Note: the PDK is modified. The flow below ran on ASAP7 with modified .lib files, in which the cells' delays, pin capacitances and power were randomly rescaled. The results are therefore not those of the original ASAP7. The other PDK files (.lef, .gds, wire RC) are unchanged.

### src/rtl/adc_frame_pack.sv
// ADC frame packer: registers channel A/B beats, frames them on channel A
// sop/eop, and queues {tuser, tlast, chb, cha} words into a FWFT FIFO.
module adc_frame_pack #(
  parameter int FRAME_LEN = 1024,
  parameter int FIFO_AW   = 4
) (
  input  logic        clk,
  input  logic        rst,
  input  logic [15:0] adc_data_cha,
  input  logic [15:0] adc_data_chb,
  input  logic        adc_data_sop_cha,
  input  logic        adc_data_eop_cha,
  input  logic        adc_data_valid_cha,
  input  logic        adc_data_valid_chb,
  output logic [31:0] m_tdata,
  output logic        m_tvalid,
  input  logic        m_tready,
  output logic        m_tlast,
  output logic        m_tuser,
  output logic [15:0] frame_cnt,
  output logic        len_err,
  output logic        align_err,
  output logic        ovf_err
);

  localparam int DEPTH = 1 << FIFO_AW;
  localparam logic [FIFO_AW:0] FULL_CNT = (FIFO_AW + 1)'(DEPTH);
  localparam logic [15:0] FLEN = 16'(FRAME_LEN);

  typedef enum logic [1:0] {
    IDLE,
    IN_FRAME,
    DROP
  } state_t;

  // Input stage register
  logic        s_vld_q;
  logic        s_sop_q;
  logic        s_eop_q;
  logic [31:0] s_data_q;
  logic        align_q;

  always_ff @(posedge clk or posedge rst) begin
    if (rst) begin
      s_vld_q  <= 1'b0;
      s_sop_q  <= 1'b0;
      s_eop_q  <= 1'b0;
      s_data_q <= '0;
      align_q  <= 1'b0;
    end else begin
      s_vld_q  <= adc_data_valid_cha;
      s_sop_q  <= adc_data_sop_cha;
      s_eop_q  <= adc_data_eop_cha;
      s_data_q <= {adc_data_chb, adc_data_cha};
      align_q  <= adc_data_valid_cha ^ adc_data_valid_chb;
    end
  end

  // FIFO storage and pointers
  logic [33:0]        mem_q [DEPTH];
  logic [FIFO_AW-1:0] wr_ptr_q;
  logic [FIFO_AW-1:0] rd_ptr_q;
  logic [FIFO_AW:0]   cnt_q;
  logic [FIFO_AW:0]   cnt_d;
  logic               full;
  logic               empty;
  logic               rd_en;
  logic               wr_en;
  logic               wr_ok;
  logic [33:0]        rd_word;

  // FSM signals
  state_t      state_q;
  state_t      state_d;
  logic [15:0] scnt_q;
  logic [15:0] scnt_d;
  logic [15:0] scnt_inc;
  logic [15:0] frame_cnt_q;
  logic        ovf_q;
  logic        wr_req;
  logic        wr_user;
  logic        wr_last;
  logic        len_bad;
  logic        frame_hit;
  logic        ovf_hit;

  assign full  = (cnt_q == FULL_CNT);
  assign empty = (cnt_q == '0);
  assign rd_en = !empty && m_tready;
  // A read in the same cycle frees the slot the write needs
  assign wr_ok = !full || rd_en;
  assign wr_en = wr_req && wr_ok;

  assign scnt_inc = (scnt_q == 16'hFFFF) ? scnt_q : scnt_q + 16'd1;

  always_comb begin
    state_d   = state_q;
    scnt_d    = scnt_q;
    wr_req    = 1'b0;
    wr_user   = 1'b0;
    wr_last   = 1'b0;
    len_bad   = 1'b0;
    frame_hit = 1'b0;
    ovf_hit   = 1'b0;
    if (s_vld_q) begin
      if (s_sop_q) begin
        wr_req  = 1'b1;
        wr_user = 1'b1;
        wr_last = s_eop_q;
        scnt_d  = 16'd1;
        len_bad = (state_q == IN_FRAME);
        if (s_eop_q) begin
          state_d = IDLE;
          if (FLEN == 16'd1) frame_hit = 1'b1;
          else               len_bad   = 1'b1;
        end else begin
          state_d = IN_FRAME;
        end
      end else begin
        unique case (state_q)
          IN_FRAME: begin
            wr_req  = 1'b1;
            wr_last = s_eop_q;
            scnt_d  = scnt_inc;
            if (s_eop_q) begin
              state_d = IDLE;
              if (scnt_inc == FLEN) frame_hit = 1'b1;
              else                  len_bad   = 1'b1;
            end
          end
          DROP: begin
            if (s_eop_q) state_d = IDLE;
          end
          default: ;
        endcase
      end
      if (wr_req && !wr_ok) begin
        ovf_hit   = 1'b1;
        frame_hit = 1'b0;
        state_d   = DROP;
      end
    end
  end

  always_ff @(posedge clk or posedge rst) begin
    if (rst) begin
      state_q     <= IDLE;
      scnt_q      <= '0;
      frame_cnt_q <= '0;
      ovf_q       <= 1'b0;
    end else begin
      state_q     <= state_d;
      scnt_q      <= scnt_d;
      frame_cnt_q <= frame_cnt_q + {15'd0, frame_hit};
      ovf_q       <= ovf_q | ovf_hit;
    end
  end

  always_comb begin
    cnt_d = cnt_q;
    unique case ({wr_en, rd_en})
      2'b10:   cnt_d = cnt_q + 1'b1;
      2'b01:   cnt_d = cnt_q - 1'b1;
      default: ;
    endcase
  end

  always_ff @(posedge clk or posedge rst) begin
    if (rst) begin
      wr_ptr_q <= '0;
      rd_ptr_q <= '0;
      cnt_q    <= '0;
    end else begin
      if (wr_en) wr_ptr_q <= wr_ptr_q + 1'b1;
      if (rd_en) rd_ptr_q <= rd_ptr_q + 1'b1;
      cnt_q <= cnt_d;
    end
  end

  always_ff @(posedge clk) begin
    if (wr_en) mem_q[wr_ptr_q] <= {wr_user, wr_last, s_data_q};
  end

  // Outputs read zero while the FIFO is empty
  assign rd_word   = mem_q[rd_ptr_q];
  assign m_tvalid  = !empty;
  assign m_tdata   = empty ? '0 : rd_word[31:0];
  assign m_tuser   = !empty && rd_word[33];
  assign m_tlast   = !empty && rd_word[32];
  assign frame_cnt = frame_cnt_q;
  assign len_err   = len_bad;
  assign align_err = align_q;
  assign ovf_err   = ovf_q;

endmodule

### config.mk
export PLATFORM = asap7
export DESIGN_NAME = adc_frame_pack
export DESIGN_NICKNAME = d
export VERILOG_FILES = /design/src/rtl/adc_frame_pack.sv
export SDC_FILE = /design/constraint.sdc
export NUM_CORES = 1
export LEC_CHECK = 0
export BC_NLDM_LIB_FILES = /design/modified/asap7sc7p5t_AO_RVT_FF_nldm_211120.lib /design/modified/asap7sc7p5t_INVBUF_RVT_FF_nldm_220122.lib /design/modified/asap7sc7p5t_OA_RVT_FF_nldm_211120.lib /design/modified/asap7sc7p5t_SIMPLE_RVT_FF_nldm_211120.lib /design/modified/asap7sc7p5t_SEQ_RVT_FF_nldm_220123.lib
export BUFFER_PORTS_ARGS = -buffer_cell BUFx2_ASAP7_75t_R
export CAP_MARGIN = 20
export CORE_UTILIZATION = 45
export CORNER = BC
export CTS_BUF_LIST = BUFx8_ASAP7_75t_R
export DETAILED_ROUTE_END_ITERATION = 6
export SLEW_MARGIN = 20
export SYNTH_ARGS = -nofsm -noshare
export SYNTH_HDL_FRONTEND = slang
export SYNTH_SLANG_ARGS = --single-unit
### constraint.sdc
# times in ps, capacitances in fF
create_clock -name clk -period 604 [get_ports clk]
set_input_delay 0 -clock clk [delete_from_list [all_inputs] [get_ports clk]]
set_output_delay 0 -clock clk [all_outputs]
set_load 0.5 [all_outputs]
### asap7_excerpts/config.mk
# From asap7/config.mk (excerpt)
# A value set with ?= is a default, which the design's own settings replace.
export DONT_USE_CELLS          = *x1p*_ASAP7* *xp*_ASAP7*
export DONT_USE_CELLS          += SDF* ICG*
export IO_PLACER_H             ?= M4
export IO_PLACER_V             ?= M5
export MIN_ROUTING_LAYER       ?= M2
export MIN_CLK_ROUTING_LAYER   ?= M4
export MAX_ROUTING_LAYER       ?= M7
### asap7_excerpts/tech.lef
# From asap7/lef/asap7_tech_1x_201209.lef (excerpt)
LAYER M2
  TYPE ROUTING ;
  DIRECTION HORIZONTAL ;
  WIDTH 0.018 ;
  PITCH 0.045 0.036 ;
END M2
LAYER M3
  TYPE ROUTING ;
  DIRECTION VERTICAL ;
  PITCH 0.036 ;
  WIDTH 0.018 ;
END M3
LAYER M4
  TYPE ROUTING ;
  DIRECTION HORIZONTAL ;
  PITCH 0.048 ;
  WIDTH 0.024 ;
END M4
LAYER M5
  TYPE ROUTING ;
  DIRECTION VERTICAL ;
  PITCH 0.048 ;
  WIDTH 0.024 ;
END M5
LAYER M6
  TYPE ROUTING ;
  DIRECTION HORIZONTAL ;
  PITCH 0.064 ;
  WIDTH 0.032 ;
END M6
LAYER M7
  TYPE ROUTING ;
  DIRECTION VERTICAL ;
  PITCH 0.064 ;
  WIDTH 0.032 ;
  TYPE ROUTING ;
  DIRECTION VERTICAL ;
END M7
# From asap7/lef/asap7sc7p5t_28_R_1x_220121a.lef (excerpt)
SITE asap7sc7p5t
  CLASS CORE ;
  SIZE 0.054 BY 0.270 ;
END asap7sc7p5t
### asap7_excerpts/setRC.tcl
# From asap7/setRC.tcl (excerpt)
# Resistance in kohm and capacitance in fF, per um of wire. Final timing uses extracted values instead.
set_layer_rc -layer M2 -resistance 4.62311E-02 -capacitance 1.84542E-01
set_layer_rc -layer M3 -resistance 3.63251E-02 -capacitance 1.53955E-01
set_layer_rc -layer M4 -resistance 2.03083E-02 -capacitance 1.89434E-01
set_layer_rc -layer M5 -resistance 1.93005E-02 -capacitance 1.71593E-01
set_layer_rc -layer M6 -resistance 1.18619E-02 -capacitance 1.76146E-01
set_layer_rc -layer M7 -resistance 1.25311E-02 -capacitance 1.47030E-01
set_wire_rc -signal -resistance 3.23151E-02 -capacitance 1.73323E-01
set_wire_rc -clock -resistance 5.13971E-02 -capacitance 1.44549E-01
### asap7_excerpts/modified/cells.lib
/* modified .lib: these are not the original PDK's values */
/* An excerpt, not the whole library; the values are the modified ones that the flow read. It holds,
   for a selection of cell families, the type with the most instances after synthesis of run 1. Some
   cells of the worst setup path after synthesis of run 1 are included. Delay tables are given for
   some arcs of that path, cut to the rows and columns near its slews and loads. Further tables are
   examples, with their first few index points only. All files have the units and conditions of the
   first. Other cells, attributes and tables are omitted. */
/* /design/modified/asap7sc7p5t_AO_RVT_FF_nldm_211120.lib (modified) */
library (asap7sc7p5t_AO_RVT_FF_nldm_211120) {
  delay_model : table_lookup;
  capacitive_load_unit (1,ff);
  leakage_power_unit : "1pW";
  time_unit : "1ps";
  voltage_unit : "1V";
  nom_voltage : 0.77;
  lu_table_template (delay_template_7x7_x1) {
    variable_1 : input_net_transition;
    variable_2 : total_output_net_capacitance;
  }
  cell (AO21x1_ASAP7_75t_R) {
    area : 0.08748;
    pin (Y) {
      direction : output;
      function : "(A1 * A2) + (B)";
      max_capacitance : 46.08;
      timing () {
        related_pin : "A1";
        timing_sense : positive_unate;
        timing_type : combinational;
        cell_fall (delay_template_7x7_x1) {
          index_1 ("5, 10, 20");
          index_2 ("0.72, 1.44, 2.88, 5.76");
          values ( \
            "11.1205, 12.8241, 15.7748, 21.1754", \
            "12.2847, 13.9872, 16.9418, 22.3462", \
            "14.5282, 16.2447, 19.2048, 24.6135" \
          );
        }
      }
    }
    pin (A1) {
      direction : input;
      capacitance : 0.489806;
    }
    pin (A2) {
      direction : input;
      capacitance : 0.500997;
    }
    pin (B) {
      direction : input;
      capacitance : 0.501226;
    }
  }
  cell (AOI21x1_ASAP7_75t_R) {
    area : 0.11664;
    leakage_power () {
      value : 75.1371;
    }
    pin (Y) {
      direction : output;
      function : "(!A1 * !B) + (!A2 * !B)";
      max_capacitance : 23.04;
    }
    pin (A1) {
      direction : input;
      capacitance : 0.979434;
    }
    pin (A2) {
      direction : input;
      capacitance : 0.860918;
    }
    pin (B) {
      direction : input;
      capacitance : 0.98088;
    }
  }
}
/* /design/modified/asap7sc7p5t_INVBUF_RVT_FF_nldm_220122.lib (modified) */
library (asap7sc7p5t_INVBUF_RVT_FF_nldm_211120) {
  lu_table_template (delay_template_7x7_x1) {
    variable_1 : input_net_transition;
    variable_2 : total_output_net_capacitance;
  }
  cell (BUFx2_ASAP7_75t_R) {
    area : 0.0729;
    leakage_power () {
      value : 100.895;
    }
    pin (Y) {
      direction : output;
      function : "A";
      max_capacitance : 92.16;
    }
    pin (A) {
      direction : input;
      capacitance : 0.473174;
    }
  }
  cell (BUFx6f_ASAP7_75t_R) {
    area : 0.1458;
    pin (Y) {
      direction : output;
      function : "A";
      max_capacitance : 184.32;
      timing () {
        related_pin : "A";
        timing_sense : positive_unate;
        timing_type : combinational;
        cell_fall (delay_template_7x7_x1) {
          index_1 ("5, 10, 20");
          index_2 ("2.88, 5.76, 11.52");
          values ( \
            "12.2452, 13.9576, 16.8354", \
            "14.0334, 15.7333, 18.6323", \
            "17.2626, 18.9889, 21.8348" \
          );
        }
      }
    }
    pin (A) {
      direction : input;
      capacitance : 1.09319;
    }
  }
  cell (INVx1_ASAP7_75t_R) {
    area : 0.04374;
    leakage_power () {
      value : 58.0568;
    }
    pin (Y) {
      direction : output;
      function : "!A";
      max_capacitance : 46.08;
      timing () {
        related_pin : "A";
        timing_sense : negative_unate;
        timing_type : combinational;
        cell_rise (delay_template_7x7_x1) {
          index_1 ("5, 10");
          index_2 ("0.72, 1.44, 2.88");
          values ( \
            "3.55216, 4.90282, 7.54763", \
            "4.56302, 6.05296, 8.68586" \
          );
        }
      }
    }
    pin (A) {
      direction : input;
      capacitance : 0.594833;
    }
  }
}
/* /design/modified/asap7sc7p5t_OA_RVT_FF_nldm_211120.lib (modified) */
library (asap7sc7p5t_OA_RVT_FF_nldm_211120) {
  lu_table_template (delay_template_7x7_x1) {
    variable_1 : input_net_transition;
    variable_2 : total_output_net_capacitance;
  }
  power_lut_template (power_template_7x7_x1) {
    variable_1 : input_transition_time;
    variable_2 : total_output_net_capacitance;
  }
  cell (OA21x2_ASAP7_75t_R) {
    area : 0.10206;
    leakage_power () {
      value : 187.061;
    }
    pin (Y) {
      direction : output;
      function : "(A1 * B) + (A2 * B)";
      max_capacitance : 92.16;
      timing () {
        related_pin : "A1";
        timing_sense : positive_unate;
        timing_type : combinational;
        cell_rise (delay_template_7x7_x1) {
          index_1 ("5, 10, 20");
          index_2 ("1.44, 2.88, 5.76");
          values ( \
            "13.7287, 15.95, 19.7548", \
            "15.0115, 17.2333, 21.0352", \
            "17.471, 19.6699, 23.4641" \
          );
        }
      }
      internal_power () {
        related_pin : "B";
        when : "(!A1 * A2)";
        rise_power (power_template_7x7_x1) {
          index_1 ("5, 10, 20");
          index_2 ("1.44, 2.88");
          values ( \
            "0.247632, 0.259092", \
            "0.240903, 0.251602", \
            "0.235479, 0.243135" \
          );
        }
      }
    }
    pin (A1) {
      direction : input;
      capacitance : 0.618357;
    }
    pin (A2) {
      direction : input;
      capacitance : 0.64849;
    }
    pin (B) {
      direction : input;
      capacitance : 0.636321;
    }
  }
}
/* /design/modified/asap7sc7p5t_SIMPLE_RVT_FF_nldm_211120.lib (modified) */
library (asap7sc7p5t_SIMPLE_RVT_FF_nldm_250407) {
  lu_table_template (delay_template_7x7) {
    variable_1 : input_net_transition;
    variable_2 : total_output_net_capacitance;
  }
  power_lut_template (power_template_7x7) {
    variable_1 : input_transition_time;
    variable_2 : total_output_net_capacitance;
  }
  cell (AND3x1_ASAP7_75t_R) {
    area : 0.08748;
    cell_leakage_power : 58.6789;
    leakage_power () {
      value : 58.6789;
    }
    pin (Y) {
      direction : output;
      function : "(A * B * C)";
      max_capacitance : 46.08;
      timing () {
        related_pin : "A";
        timing_sense : positive_unate;
        timing_type : combinational;
        cell_rise (delay_template_7x7) {
          index_1 ("5, 10, 20");
          index_2 ("0.72, 1.44");
          values ( \
            "12.0258, 13.9803", \
            "12.9845, 14.9281", \
            "14.8849, 16.8388" \
          );
        }
      }
    }
    pin (A) {
      direction : input;
      capacitance : 0.659855;
    }
    pin (B) {
      direction : input;
      capacitance : 0.618571;
    }
    pin (C) {
      direction : input;
      capacitance : 0.651871;
    }
  }
  cell (FAx1_ASAP7_75t_R) {
    area : 0.20412;
    cell_leakage_power : 244.322;
    leakage_power () {
      value : 244.322;
    }
    pin (CON) {
      direction : output;
      function : "(!A * !B) + (!A * !CI) + (!B * !CI)";
      max_capacitance : 46.08;
      timing () {
        related_pin : "A";
        timing_sense : negative_unate;
        timing_type : combinational;
        cell_rise (delay_template_7x7) {
          index_1 ("5, 10");
          index_2 ("0.72, 1.44");
          values ( \
            "12.2201, 15.5086", \
            "13.3983, 16.6979" \
          );
        }
      }
    }
    pin (SN) {
      direction : output;
      function : "(A * B * !CI) + (A * !B * CI) + (!A * B * CI) + (!A * !B * !CI)";
      max_capacitance : 46.08;
    }
    pin (A) {
      direction : input;
      capacitance : 1.69592;
    }
    pin (B) {
      direction : input;
      capacitance : 1.86084;
    }
    pin (CI) {
      direction : input;
      capacitance : 1.37057;
    }
  }
  cell (NAND2x1_ASAP7_75t_R) {
    area : 0.08748;
    cell_leakage_power : 129.25;
    leakage_power () {
      value : 129.25;
    }
    pin (Y) {
      direction : output;
      function : "(!A) + (!B)";
      max_capacitance : 46.08;
      timing () {
        related_pin : "A";
        timing_sense : negative_unate;
        timing_type : combinational;
        cell_rise (delay_template_7x7) {
          index_1 ("5, 10");
          index_2 ("0.72, 1.44");
          values ( \
            "5.81621, 7.3179", \
            "7.04549, 8.55615" \
          );
        }
      }
      internal_power () {
        related_pin : "B";
        rise_power (power_template_7x7) {
          index_1 ("5, 10, 20");
          index_2 ("0.72, 1.44, 2.88");
          values ( \
            "0.284891, 0.311478, 0.335805", \
            "0.259838, 0.282905, 0.309735", \
            "0.25098, 0.26478, 0.283293" \
          );
        }
      }
    }
    pin (A) {
      direction : input;
      capacitance : 1.03582;
    }
    pin (B) {
      direction : input;
      capacitance : 1.03733;
    }
  }
  cell (NOR2x1_ASAP7_75t_R) {
    area : 0.08748;
    cell_leakage_power : 53.6713;
    leakage_power () {
      value : 53.6713;
    }
    pin (Y) {
      direction : output;
      function : "(!A * !B)";
      max_capacitance : 46.08;
      timing () {
        related_pin : "A";
        timing_sense : negative_unate;
        timing_type : combinational;
        cell_rise (delay_template_7x7) {
          index_1 ("5, 10, 20");
          index_2 ("0.72, 1.44");
          values ( \
            "8.92376, 11.4083", \
            "10.5267, 13.0905", \
            "12.5917, 15.6485" \
          );
        }
      }
    }
    pin (A) {
      direction : input;
      capacitance : 0.99139;
    }
    pin (B) {
      direction : input;
      capacitance : 1.00481;
    }
  }
  cell (OR3x1_ASAP7_75t_R) {
    area : 0.08748;
    cell_leakage_power : 140.517;
    leakage_power () {
      value : 140.517;
    }
    pin (Y) {
      direction : output;
      function : "(A) + (B) + (C)";
      max_capacitance : 46.08;
      timing () {
        related_pin : "B";
        timing_sense : positive_unate;
        timing_type : combinational;
        cell_fall (delay_template_7x7) {
          index_1 ("5, 10");
          index_2 ("0.72, 1.44");
          values ( \
            "14.0283, 15.9004", \
            "14.8006, 16.6678" \
          );
        }
      }
    }
    pin (A) {
      direction : input;
      capacitance : 0.62101;
    }
    pin (B) {
      direction : input;
      capacitance : 0.582528;
    }
    pin (C) {
      direction : input;
      capacitance : 0.613955;
    }
  }
  cell (OR5x1_ASAP7_75t_R) {
    area : 0.11664;
    pin (Y) {
      direction : output;
      function : "(A) + (B) + (C) + (D) + (E)";
      max_capacitance : 46.08;
      timing () {
        related_pin : "C";
        timing_sense : positive_unate;
        timing_type : combinational;
        cell_fall (delay_template_7x7) {
          index_1 ("10, 20");
          index_2 ("1.44, 2.88, 5.76");
          values ( \
            "24.7161, 28.4769, 34.6784", \
            "26.0242, 29.7832, 35.9857" \
          );
        }
      }
    }
    pin (A) {
      direction : input;
      capacitance : 0.538973;
    }
    pin (B) {
      direction : input;
      capacitance : 0.496354;
    }
    pin (C) {
      direction : input;
      capacitance : 0.49445;
    }
    pin (D) {
      direction : input;
      capacitance : 0.494836;
    }
    pin (E) {
      direction : input;
      capacitance : 0.533567;
    }
  }
  cell (TIEHIx1_ASAP7_75t_R) {
    area : 0.04374;
    cell_leakage_power : 0.951331;
    leakage_power () {
      value : 0.951331;
    }
    pin (H) {
      direction : output;
      function : "1";
    }
  }
  cell (XNOR2x1_ASAP7_75t_R) {
    area : 0.17496;
    pin (Y) {
      direction : output;
      function : "(A * B) + (!A * !B)";
      max_capacitance : 46.08;
      timing () {
        related_pin : "B";
        timing_sense : non_unate;
        timing_type : combinational;
        cell_rise (delay_template_7x7) {
          index_1 ("10, 20");
          index_2 ("0.72, 1.44, 2.88");
          values ( \
            "5.82732, 7.11942, 9.64324", \
            "7.02341, 8.53171, 11.2439" \
          );
        }
      }
    }
    pin (A) {
      direction : input;
      capacitance : 1.2441;
    }
    pin (B) {
      direction : input;
      capacitance : 1.25744;
    }
  }
  cell (XNOR2x2_ASAP7_75t_R) {
    area : 0.16038;
    cell_leakage_power : 222.286;
    leakage_power () {
      value : 222.286;
    }
    pin (Y) {
      direction : output;
      function : "(A * B) + (!A * !B)";
      max_capacitance : 92.16;
    }
    pin (A) {
      direction : input;
      capacitance : 0.800858;
    }
    pin (B) {
      direction : input;
      capacitance : 0.750612;
    }
  }
}
/* /design/modified/asap7sc7p5t_SEQ_RVT_FF_nldm_220123.lib (modified) */
library (asap7sc7p5t_SEQ_RVT_FF_nldm_220123) {
  lu_table_template (delay_template_7x7) {
    variable_1 : input_net_transition;
    variable_2 : total_output_net_capacitance;
  }
  power_lut_template (passive_power_template_7x1) {
    variable_1 : input_transition_time;
  }
  cell (DFFASRHQNx1_ASAP7_75t_R) {
    area : 0.37908;
    pin (QN) {
      direction : output;
      function : "IQN";
      max_capacitance : 46.08;
      timing () {
        related_pin : "CLK";
        timing_sense : non_unate;
        timing_type : rising_edge;
        cell_fall (delay_template_7x7) {
          index_1 ("5, 10, 20");
          index_2 ("2.88, 5.76");
          values ( \
            "36.9377, 44.548", \
            "38.1527, 45.7607", \
            "40.3683, 47.9767" \
          );
        }
      }
    }
    pin (CLK) {
      direction : input;
      capacitance : 0.447805;
    }
    pin (D) {
      direction : input;
      capacitance : 0.554852;
    }
    pin (RESETN) {
      direction : input;
      capacitance : 0.714589;
    }
    pin (SETN) {
      direction : input;
      capacitance : 1.03637;
    }
    ff (IQN,IQNN) {
      clear : "!SETN";
      clocked_on : "CLK";
      next_state : "!D";
      preset : "!RESETN";
    }
  }
  cell (DFFHQNx1_ASAP7_75t_R) {
    area : 0.2916;
    leakage_power () {
      value : 284.819;
    }
    pin (QN) {
      direction : output;
      function : "IQN";
      max_capacitance : 46.08;
    }
    pin (CLK) {
      direction : input;
      capacitance : 0.464589;
      internal_power () {
        when : "(!D * !QN)";
        fall_power (passive_power_template_7x1) {
          index_1 ("5, 10, 20");
          values ( \
            "0.569352, 0.564756, 0.560666" \
          );
        }
      }
    }
    pin (D) {
      direction : input;
      capacitance : 0.553001;
    }
    ff (IQN,IQNN) {
      clocked_on : "CLK";
      next_state : "!D";
    }
  }
}
# results with the modified .lib
Word level (Yosys, flattened, before mapping)
Memory sizes are Yosys's and may differ from the RTL's.
Index checks and enable logic that the tools add are counted.
{"block": "totals", "output_inout_bits": 54, "inputBits": 39, "mem_bits_ro": 0, "memories": 1, "latch_bits": 0, "register_bits": 84, "ram_bits": 544, "elab_cells": 80}
{"name": "mem_q", "depth": 16, "word_bits": 34, "rd": 1, "rd_ports_with_merged_regs": 0, "wr": 1, "line": "60", "rtl": "logic [33:0] mem_q [DEPTH];"}
{"block": "op_classes", "mul": 0, "addsub": 6, "magnitude_cmp": 0, "eq_ne": 7, "n_mux": 35, "n_reduce_logical": 17, "bitwise": 2, "div_mod_pow": 0, "n_shift": 0}
{"operator": "2-to-1 mux 16 bit", "n": 3}
{"operator": "2-to-1 mux 32 bit", "n": 1}
{"operator": "2-to-1 mux 1 bit", "n": 26}
{"operator": "adder 16 x 1 -> 16 bit", "n": 1}
{"operator": "adder 16 x 1 -> 16 bit, second input constant", "n": 1}
{"operator": "== test 16 x 11 -> 1 bit, second input constant", "n": 1}
{"operator": "== test 16 bit, second input constant", "n": 1}
{"operator": "one-hot mux 5 bit (2 select lines)", "n": 1}
{"operator": "adder 4 x 1 -> 4 bit, second input constant", "n": 2}
{"operator": "2-to-1 mux 2 bit", "n": 4}
{"operator": "nonzero test 3 bit", "n": 2}
{"operator": "adder 5 x 1 -> 5 bit, second input constant", "n": 1}
{"operator": "== test 5 bit, second input constant", "n": 1}
{"operator": "logical AND 1 bit", "n": 5}
{"operator": "logical NOT 5 bit", "n": 1}
{"operator": "subtractor 5 x 1 -> 5 bit, second input constant", "n": 1}
{"operator": "== test 2 x 1 -> 1 bit, second input constant", "n": 2}
{"operator": "== test 2 bit, second input constant", "n": 2}
{"operator": "nonzero test 2 bit", "n": 2}
{"operator": "logical NOT 1 bit", "n": 3}
{"operator": "AND reduction 3 bit", "n": 1}
{"operator": "AND reduction 2 bit", "n": 1}
{"operator": "OR reduction 2 bit", "n": 1}
{"operator": "logical OR 1 bit", "n": 1}
{"operator": "2 further kinds", "n": 2}

Depth between registers and ports, before layout
Gate-level depths: netlist of run 1.
{"block": "depth", "word_depth": 10, "ltp_mapped": 10, "mapped_depth_nobuf": 9}

Worst setup path after synthesis of run 1
No wires, ideal clock.
{"block": "synth_path", "kind": "register to register", "startpoint": "register scnt_q[5]", "endpoint": "register frame_cnt_q[8] (netlist: frame_cnt[8])", "slack_ps": 376.9, "n_path_buf": 3, "stages_incl_launch_ff": 11, "setup_time_ps": 11.6, "t_required_ps": 592.4, "period_less_slack_ps": 227.1, "arrival_time_ps": 215.5, "cell_sequence": "DFFASRHQNx1 -> OR4x1 -> BUFx6f -> OR4x1 -> BUFx6f -> OR3x1 -> AO21x1 -> OR5x1 -> BUFx6f -> OR5x1 -> XNOR2x1"}
{"block": "synth_between", "elab_chain_len": 10, "word_cells_on_any_way": 11, "classes_between": "add/sub (2); eq/ne (2); mux (7)"}
{"item": "start, declared", "line": "75", "rtl": "logic [15:0] scnt_q;"}
{"item": "start signal, assigned", "line": "153", "rtl": "scnt_q <= scnt_d;"}
{"item": "adder 16 x 1 -> 16 bit / == test 16 bit (equally long branches)", "line": "94", "rtl": "assign scnt_inc = (scnt_q == 16'hFFFF) ? scnt_q : scnt_q + 16'd1;"}
{"item": "2-to-1 mux 16 bit *", "line": "94"}
{"item": "== test 16 x 11 -> 1 bit *", "line": "127", "rtl": "if (scnt_inc == FLEN) frame_hit = 1'b1;"}
{"item": "2-to-1 mux 1 bit *", "line": "127"}
{"item": "2-to-1 mux 1 bit *", "line": "125", "rtl": "if (s_eop_q) begin"}
{"item": "2-to-1 mux 1 bit *", "line": "120", "rtl": "unique case (state_q)"}
{"item": "2-to-1 mux 1 bit *", "line": "106", "rtl": "if (s_sop_q) begin"}
{"item": "2-to-1 mux 1 bit *", "line": "137", "rtl": "if (wr_req && !wr_ok) begin"}
{"item": "2-to-1 mux 1 bit *", "line": "105", "rtl": "if (s_vld_q) begin"}
{"item": "adder 16 x 1 -> 16 bit *", "line": "154", "rtl": "frame_cnt_q <= frame_cnt_q + {15'd0, frame_hit};"}
{"item": "end signal, assigned", "line": "154"}
{"item": "end, declared", "line": "78", "rtl": "logic [15:0] frame_cnt_q;"}
Mark *: on every way between the ends. The rest lies on a longest branch, timed or not.
A chain may end at the register's enable or synchronous reset.

Final worst setup path of run 1
{"block": "layout_path", "startpoint": "register rd_ptr_q[0]", "endpoint": "output m_tlast"}
{"block": "layout_between", "elab_chain_len": 2}
{"item": "start, declared", "line": "62", "rtl": "logic [FIFO_AW-1:0] rd_ptr_q;"}
{"item": "start signal, assigned", "line": "175", "rtl": "if (rd_en) rd_ptr_q <= rd_ptr_q + 1'b1;"}
{"item": "memory (16 x 34 bit)"}
{"item": "logical AND 1 bit", "line": "189", "rtl": "assign m_tlast = !empty && rd_word[32];"}
{"item": "end, declared", "line": "18", "rtl": "output logic m_tlast,"}
Every way passes these cells.

The excerpt's cells in the synthesized netlist of run 1
{"cell": "DFFHQNx1", "n": 544, "total_area_um2": 158.630}
{"cell": "NAND2x1", "n": 541, "total_area_um2": 47.327}
{"cell": "INVx1", "n": 322, "total_area_um2": 14.084}
{"cell": "BUFx2", "n": 319, "total_area_um2": 23.255}
{"cell": "OA21x2", "n": 302, "total_area_um2": 30.822}
{"cell": "AOI21x1", "n": 261, "total_area_um2": 30.443}
{"cell": "AND3x1", "n": 201, "total_area_um2": 17.583}
{"cell": "OR3x1", "n": 149, "total_area_um2": 13.035}
{"cell": "DFFASRHQNx1", "n": 84, "total_area_um2": 31.843}
{"cell": "AO21x1", "n": 52, "total_area_um2": 4.549}
{"cell": "NOR2x1", "n": 37, "total_area_um2": 3.237}
{"cell": "XNOR2x2", "n": 19, "total_area_um2": 3.047}
{"cell": "XNOR2x1", "n": 5, "total_area_um2": 0.875}
{"cell": "BUFx6f", "n": 5, "total_area_um2": 0.729}
{"cell": "OR5x1", "n": 4, "total_area_um2": 0.467}
{"cell": "FAx1", "n": 1, "total_area_um2": 0.204}
{"cell": "TIEHIx1", "n": 1, "total_area_um2": 0.044}
{"cell": "other types (20)", "n": 515, "total_area_um2": 55.273}
{"cell": "total", "n": 3362, "total_area_um2": 435.446}

Cell delays on the worst setup path before layout of run 1
No wires, ideal clock.
{"block": "synth_launch", "kind": "register to register", "launch_clk_at_ps": 0.0}
{"cell": "DFFASRHQNx1", "arc": "CLK->QN", "edge_in_out": "rise->fall", "in_slew_ps": 0.0, "output_load_fF": 3.57, "cell_delay_ps": 37.6}
{"cell": "OR4x1", "arc": "C->Y", "edge_in_out": "fall->fall", "in_slew_ps": 23.8, "output_load_fF": 1.09, "cell_delay_ps": 21.7}
{"cell": "BUFx6f", "arc": "A->Y", "edge_in_out": "fall->fall", "in_slew_ps": 8.7, "output_load_fF": 5.90, "cell_delay_ps": 15.4}
{"cell": "OR4x1", "arc": "C->Y", "edge_in_out": "fall->fall", "in_slew_ps": 8.8, "output_load_fF": 1.09, "cell_delay_ps": 19.8}
{"cell": "BUFx6f", "arc": "A->Y", "edge_in_out": "fall->fall", "in_slew_ps": 8.7, "output_load_fF": 5.57, "cell_delay_ps": 15.1}
{"cell": "OR3x1", "arc": "B->Y", "edge_in_out": "fall->fall", "in_slew_ps": 8.6, "output_load_fF": 0.85, "cell_delay_ps": 14.9}
{"cell": "AO21x1", "arc": "A1->Y", "edge_in_out": "fall->fall", "in_slew_ps": 6.9, "output_load_fF": 2.35, "cell_delay_ps": 15.1}
{"cell": "OR5x1", "arc": "C->Y", "edge_in_out": "fall->fall", "in_slew_ps": 11.5, "output_load_fF": 2.31, "cell_delay_ps": 27.2}
{"cell": "BUFx6f", "arc": "A->Y", "edge_in_out": "fall->fall", "in_slew_ps": 14.4, "output_load_fF": 6.93, "cell_delay_ps": 17.7}
{"cell": "OR5x1", "arc": "E->Y", "edge_in_out": "fall->fall", "in_slew_ps": 9.9, "output_load_fF": 1.26, "cell_delay_ps": 25.3}
{"cell": "XNOR2x1", "arc": "B->Y", "edge_in_out": "fall->rise", "in_slew_ps": 10.6, "output_load_fF": 0.55, "cell_delay_ps": 5.6}
{"block": "synth_path_end", "arrival_time_ps": 215.5, "t_required_ps": 592.4, "slack_ps": 376.9}

# results with the modified .lib
==> results by stage, run 1 <==
Floorplan:
- The die area is 1100 µm².
- The horizontal die dimension is 33.1 µm.
- The total core area is 956 µm².
- The starting density of the core is 45.6%.
- The vertical die dimension is 33.1 µm.
- The row count is 114.
- Pin placement for this block handled 93 I/O pins.

Placed design:
- In this run the cell area measured after placement is 439 µm².
- The congestion estimate from routability-driven global placement came to 0.541.
- Including well taps, the total number of placed cells is 3547.
- The number of buffers added on ports is 92.
- The wire-length estimate of the detail-placed layout is 5.86 mm.

Finish:
- The signed area change from the synthesized netlist to the final layout is 9.70%.
- The area occupied by multi-input gates is 207 µm².
- The area used by sequential logic in the layout is 190 µm².
- Cells with a size suffix above 1 make up 35.7% of the layout.
- For this run, the number of standard cells in the final layout without fillers is 3955.
- After the last flow step, the layout net total stands at 3653.
- The number of filler instances in the final layout is 4804.
- The number of inserted diodes is 0.
- The area of all placed cells without fillers is 478 µm².

Pwr:
- The maximum VDD drop is 0.00544 V.
- The overall power consumption is 6.94 mW.
- The analysis attributes to cell leakage a power of 459 nW.
- Power spread over the standard cell area amounts to 14500 nW/µm².

Clocking:
- The clock tree from TritonCTS is built.
- After clock tree synthesis, the setup repair step added 0 buffers.
- The clock net in this run drives a total of 628 sinks.
- Clock-pin slew was measured on the worst setup and hold paths at 11 ps.
- The clock latency on the worst-skew pair is 73 ps.
- The number of clock buffers added by TritonCTS is 84.
- The maximum number of buffers from clock root to sink is 3.
- The H-tree was split into 3 levels.
- The tree is rooted in a BUFx8.

GRT:
- Summed over all layers, the global routing overflow is 0.
- The via count of the first global-routing pass is 27477.
- Entering global routing, the biggest net connects 83 pins.
- The first global-routing pass estimated 15.3 mm of wire.
- The overall routing resource usage is 11.0%.

Timing:
- Static timing analysis puts the maximum clock frequency at 2600 MHz.
- Clock skew on the completed layout was measured at 4.77 ps.
- The final critical path takes up 63.7% of the cycle.
- The worst hold-check slack is 13.8 ps.
- Setup repair after global routing left no endpoint under its margin.
- Summed over all failing endpoints, the final setup total negative slack is 0 ps.
- The final critical-path required period is 385 ps.
- The final count of pins violating max slew is 0.
- For the pin with the worst max-slew slack, the measured transition is 230 ps.
- The worst-case headroom to the max-slew limit is 28.2%.
- The final count of hold timing violations is 0.
- The number of failing setup endpoints in the final timing report is 0.

Critical path:
- The critical-path maximum fanout is 44.
- Traced cell by cell, the critical path runs through INVx2 > BUFx16f > BUFx16f > OA211x2 > OR3x1 > OA211x2 > OA21x2 > BUFx2.
- STA classifies the critical path startpoint as a register.
- The maximum single-stage delay on the critical path is 80 ps.
- Data arrives at the worst endpoint at 385 ps.
- At the worst endpoint, the required time is 604 ps.
- STA classifies the critical path endpoint as an output port.
- The slowest library cell on the worst path is DFFASRHQNx1.
- Setup slack on the worst reg-to-reg path comes out at 260 ps.
- The critical path class is register to output port.

Logic synthesis:
- The combined area of all synthesized cells is 435 µm².
- A synthesized cell averages 0.130 µm².
- The netlist uses 37 different library cells.
- In the synthesized netlist the dominant register cell turns out to be DFFHQNx1.
- The share of flip-flops with an asynchronous set or reset is 13.4%.
- Synthesis produced 3362 cells.
- In this run, synthesis produced a sequential element count of 628.
- For this run, the number of Yosys warnings is 1.
- The register area share after synthesis is 43.7%.

Drt:
- Across all layers, the routed design uses 30808 vias.
- For this run, design rule violations remaining after detail routing come to 0.
- In the final routing, the length of wire on M2 measures 4.20 mm.
- The count of antenna-violating nets left after detailed routing is 0.
- The routed design has 10.2 mm of wire.
- The routed length on M4 is 869 µm.
- The detailed-route vias per instance is 7.79.
- In the detailed route, the total length drawn on M3 is 4.94 mm.
- The detailed router's first-iteration violation count is 509.
- The highest layer touched by signal routing is M5.
- The first detailed-routing pass took 4 iterations.
- After detailed routing, the average wire length per cell comes to 2.59 µm.

Flow run:
- Across the run, the number of max-cap violations was 0.

Status:
- The flow ran to the end, and the final reports show no timing, DRC or antenna violations.

Hold path:
- The class of the most critical hold timing path is input pin to register.
==> timing repair <==
item / in CTS / in global routing
resized for setup: 0 / 0
endpoints found under the hold margin: 82 / 0
hold buffers: 262 / 0
==> metal layers <==
metal  track usage [%]  vias to the layer above
M1                   -                    11519
M2                27.2                    17407
M3                22.1                     1676
M4                2.17                      206
M5                1.96                        0
M6                   0                        0
M7                   0                        -
==> through the flow <==
step           utilization (%)  worst slack [ps]
2_1_floorplan                -               377
3_3_place_gp              45.4               252
3_5_place_dp              45.9               254
4_1_cts                   49.8               219
5_1_grt                   50.0               201
6_report                  50.0               219
==> state kept, by name, summed over array words and instances, names as in the netlist <==
register and cells:
align_err 1, cnt_q 5, frame_cnt 16, mem_q 544
ovf_err 1, rd_ptr_q 4, s_data_q 32, s_eop_q 1
s_sop_q 1, s_vld_q 1, scnt_q 16, state_q 2
wr_ptr_q 4
==> cell families after synthesis <==
kind of cell | share of synthesized area, %
xor gates and xnor gates | 0.938
DFF | 43.7
and+or+nand+nor | 23.2
other | 0.0100
buffers and inverters | 8.84
AOI/OAI and AO/OA | 23.2
adders and majority gates | 0.0469
==> worst paths after layout <==
kind                                               from                 endpoint  depth (start not counted)
min in group asynchronous                           rst  frame_cnt[13]$_DFF_PP0_                          7
worst min-delay path                           m_tready        ovf_err$_DFF_PP0_                          8
worst max-delay path            rd_ptr_q[0]$_DFFE_PP0P_                  m_tlast                          8
worst min register to register   mem_q[9][25]$_DFFE_PP_   mem_q[9][25]$_DFFE_PP_                          1
max in group asynchronous                           rst   s_data_q[18]$_DFF_PP0_                          7
worst max register to register        s_sop_q$_DFF_PP0_  mem_q[11][26]$_DFFE_PP_                          6
==> final cells by class <==
| type | instances | area share (%) |
|---|---|---|
| Clock buffer | 88 | 3.22 |
| Clock inverter | 54 | 0.583 |
| Inverter | 322 | 2.95 |
| Tap cell | 286 | 1.75 |
| Multi-Input combinational cell | 2082 | 43.3 |
| Sequential cell | 628 | 39.9 |
| Timing Repair Buffer | 411 | 7.54 |
| Tie cell | 84 | 0.769 |
==> report_power, final <==
group          total (mW)  switching [mW]  internal, mW  leakage (nW)
clock                1.09           0.540         0.548          17.9
sequential           2.58           0.424          2.16           163
combinational        3.27            1.47          1.80           278
total                6.94            2.43          4.50           459
==> layout by cell type (no fill, tap or decap), types with 3 or more instances in the layout <==
cell / synthesis / layout
NOR2x2: 0 / 8
OR4x2: 4 / 4
DFFHQNx1: 544 / 544
XNOR2x1: 5 / 5
AND2x2: 157 / 157
OR2x2: 21 / 21
OR4x1: 17 / 17
TIEHIx1: 1 / 84
XNOR2x2: 19 / 19
BUFx3: 5 / 23
INVx1: 322 / 359
BUFx8: 0 / 88
BUFx16f: 0 / 16
AND3x1: 201 / 201
INVx2: 0 / 11
OA21x2: 302 / 302
OR3x4: 3 / 3
NAND2x1: 541 / 541
OAI21x1: 11 / 11
BUFx6f: 5 / 13
NOR2x1: 37 / 29
OA211x2: 276 / 276
AOI21x1: 261 / 261
OR5x1: 4 / 4
BUFx2: 319 / 354
AO21x1: 52 / 52
INVx5: 0 / 3
DFFASRHQNx1: 84 / 84
AOI22x1: 4 / 4
OR3x1: 149 / 149
NOR3x1: 4 / 4
==> worst max-delay path: cells and delay by family (launching register included) <==
family	cells	cell delay [ps]
buffers and inverters	4	120
AOI/OAI and AO/OA	3	69
DFF	1	80
and+or+nand+nor	1	14
==> Yosys cell counts, types with 5 or more instances <==
| cell type | n | area share, % |
|---|---|---|
| DFFASRHQNx1 | 84 | 7.3 |
| OR4x1 | 17 | 0.40 |
| OR3x1 | 149 | 3.0 |
| AND2x2 | 157 | 3.2 |
| XNOR2x1 | 5 | 0.20 |
| AND3x1 | 201 | 4.0 |
| OAI21x1 | 11 | 0.29 |
| OA21x2 | 302 | 7.1 |
| NOR2x1 | 37 | 0.74 |
| AO21x1 | 52 | 1.0 |
| OA211x2 | 276 | 7.4 |
| INVx1 | 322 | 3.2 |
| DFFHQNx1 | 544 | 36 |
| XNOR2x2 | 19 | 0.70 |
| BUFx3 | 5 | 0.10 |
| AOI21x1 | 261 | 7.0 |
| NAND2x1 | 541 | 11 |
| OR2x2 | 21 | 0.42 |
| BUFx2 | 319 | 5.3 |
| BUFx6f | 5 | 0.17 |
Note: power is estimated with default switching activity, not from simulation.
==> run 2: changes to the inputs <==
- clock period: 604 -> 360 ps (I/O delays scaled with it)
# results with the modified .lib
==> run 2 against run 1 <==
  * Hold slack worse by 6.0 ps
  * Flip-flop and latch count stayed put
  * Register-to-register slack worse by 170 ps
  * Combinational power is 68% higher
  * First-iteration DRC count is 4.9% higher
  * Critical path depth is 1 lower
  * Routed wire length is 0.78% higher
  * Total power is 70% higher
  * Clock skew is 0.24 ps higher
  * Sequential share of layout area is 0.17 points lower
  * Sequential power is 66% higher
  * Die area stayed put
==> results by stage, run 2 (synthesis results as in run 1) <==
Finish:
- In the final layout, the share of cells above drive strength 1 is 36.6%.
- The area of all placed cells without fillers is 480 µm².
- The signed area change from the synthesized netlist to the final layout is 10.2%.
- At the end of the flow, the number of nets in the layout was 3677.
- The number of inserted diodes is 0.
- Leaving out fill and tap cells, the most frequent cells in the layout are DFFHQNx1 (544), NAND2x1 (541), BUFx2 (355).
- The register with the most flip-flops in the layout has 544 of them.
- The register with the most flip-flops in the final layout is mem_q.
- Counting the fill cells in the layout gives 4897.
- The most frequent standard cell in the layout excluding fill and tap cells is DFFHQNx1.
- The largest registers in the layout are mem_q x544, s_data_q x32.

GRT:
- In the global route stage, overall resource usage came out at 11.1%.
- Global routing consumed, on the M2 layer, 26.8% of the routing resources.
- The first global-routing pass estimated 15.5 mm of wire.
- The pin count of the biggest net entering global routing is 139.
- The busiest metal layer after global routing is M2.
- The via count of the first global-routing pass is 28103.
- Global routing finished with a remaining overflow of 0.
- The global-route track usage on M3 is 22.8%.
- Global routing consumed, on the M4 layer, 2.20% of the routing resources.

Drt:
- The total vias in the final route is 30755.
- The final layout contains routed wiring with a total length of 10.3 mm.
- For this run, design rule violations remaining after detail routing come to 0.
- In this run, the number of DRC markers left after iteration 0 of detailed routing was 534.
- In the routed layout, each cell is associated on average with a via count of 7.71.
- After detailed routing, the average wire length per cell comes to 2.59 µm.
- The number of iterations in the first detailed-routing pass is 4.
- The count of antenna-violating nets left after detailed routing is 0.

Critical path:
- The most critical setup path has its endpoint at m_tdata[27].
- The critical path contains buffers and inverters numbering 2 combined.
- The critical path runs through a total of 7 cells.
- For this run, the slowest stage of the critical path takes 60 ps.
- The critical path goes through BUFx6f > NAND2x1 > OA211x2 > OR3x1 > AND3x1 > OA21x2 > BUFx2.
- The endpoint type of the worst setup path is an output port.
- The end of the worst register-to-register path is mem_q[10][16]$_DFFE_PP_.
- In this run the register-to-register setup slack is 88 ps.
- The number of cells on the worst reg-to-reg path is 7.
- The origin of the critical flop-to-flop path is cnt_q[2]$_DFFE_PP0P_.
- By startpoint and endpoint, the worst setup path is classified as register to output port.
- The slowest library cell on the worst path is DFFASRHQNx1.
- The type of origin of the critical path is a register.
- Data on the critical path arrives at its endpoint at 331 ps.
- The critical-path maximum fanout is 96.
- The family with the most delay on the worst path is flip-flops.
- The first element of the critical path is rd_ptr_q[1]$_DFFE_PP0P_.
- The data required time of the worst path is 360 ps.

Pwr:
- Power spread over the standard cell area amounts to 24600 nW/µm².
- The maximum VDD drop is 0.00863 V.
- The leakage power figure is 458 nW.

Floorplan:
- The core region is 956 µm².
- The die is 33.1 µm tall.
- The horizontal die dimension is 33.1 µm.
- Pin placement for this block handled 93 I/O pins.
- The initial utilization of the core area, before any placement, comes to 45.6%.
- The initialized floorplan defines 114 standard-cell rows.
- The die area is 1100 µm².

Timing:
- The worst-margin pin slew is 215 ps.
- The maximum clock frequency is 3030 MHz.
- The number of failing setup endpoints in the final timing report is 0.
- The final count of hold timing violations was 0.
- The final count of pins violating max slew is 0.
- In the final timing run, aggregate negative setup slack is 0 ps.
- In this run the tightest slew margin relative to its limit is 32.8%.
- The setup skew after layout is 5.01 ps.
- The final critical-path required period is 331 ps.
- The worst hold-check slack is 7.76 ps.
- Setup repair after global routing left no endpoint under its margin.
- The share of the clock period used by the worst path after layout is 91.8%.

Flow run:
- The max capacitance violation total is 0.

Placed design:
- Port buffering added 92 buffers.
- Once placement finished, the instance area stood at 439 µm².
- The congestion estimate from routability-driven global placement came to 0.554.
- The post-detailed-placement half-perimeter wirelength is 5.91 mm.

Clocking:
- The maximum number of buffers from clock root to sink is 3.
- After clock tree synthesis, the clock-pin slew on the worst setup and hold paths is 12 ps.
- The H-tree generated during clock tree synthesis spans 3 levels.
- The TritonCTS sink count is 628.
- The clock latency on the worst-skew pair is 72 ps.
- The cell sitting at the root of the clock tree is a BUFx8.
- TritonCTS built the clock tree.
- The number of gates resized after CTS was 0.
- In this run, CTS created clock tree buffers numbering 84.

Hold path:
- The worst hold path begins at adc_data_valid_cha.
- Counting instances, the worst hold path has a depth of 7.
- The min-delay analysis places its worst path in the category input pin to register.

Status:
- The run finished with clean final reports.
==> run 2: stage by stage <==
step	util, %	total power, mW	setup WS [ps]	cells
floorplan	-	8.92	133	3445
global placement	45.9	9.70	94.3	3571
detailed placement	45.9	9.75	89.3	3572
CTS	50.1	11.8	47.0	3988
global route	50.2	12.2	16.3	3990
finish	50.2	11.8	29.5	3990
==> run 2: worst reg2reg max path, delay by kind of cell, from the launching register on <==
kind            cells  stage delay [ps]
compound gates      1               15
simple gates        5              155
flops               1               40
buf+inv             1               53
==> run 2: how the worst min path moves through the flow <==
stage | end
finish | s_vld_q$_DFF_PP0_
CTS | s_data_q[25]$_DFF_PP0_
global placement | s_data_q[21]$_DFF_PP0_
detailed placement | s_data_q[26]$_DFF_PP0_
floorplan | s_data_q[0]$_DFF_PP0_
global route | s_data_q[25]$_DFF_PP0_
==> run 2: final cells by class <==
type	count	area, µm²	share of cell area (%)
multi-input combinational	2082	207	43.1
sequential	628	190	39.7
timing repair buffer	435	35.2	7.34
clock buffer	107	18.7	3.90
inverter	322	14.1	2.94
tap	286	8.34	1.74
tie	84	3.67	0.766
clock inverter	46	2.36	0.492
==> run 2: routing by layer <==
layer	wire length, µm	share of wire (%)
M6	0	0
M2	4190	41
M5	237	2.3
M7	1	0.0097
M4	848	8.2
M3	5050	49
==> run 2: power by group <==
part           switching [mW]  internal [mW]  leakage, nW
combinational            2.51           2.96          274
clock                   0.918           1.10         20.9
sequential              0.673           3.62          163
total                    4.11           7.68          458
==> run 2: repair_timing <==
item	4_1_cts	5_1_grt
setup buffers	0	0
hold buffers	263	0
hold endpoints to repair	113	0
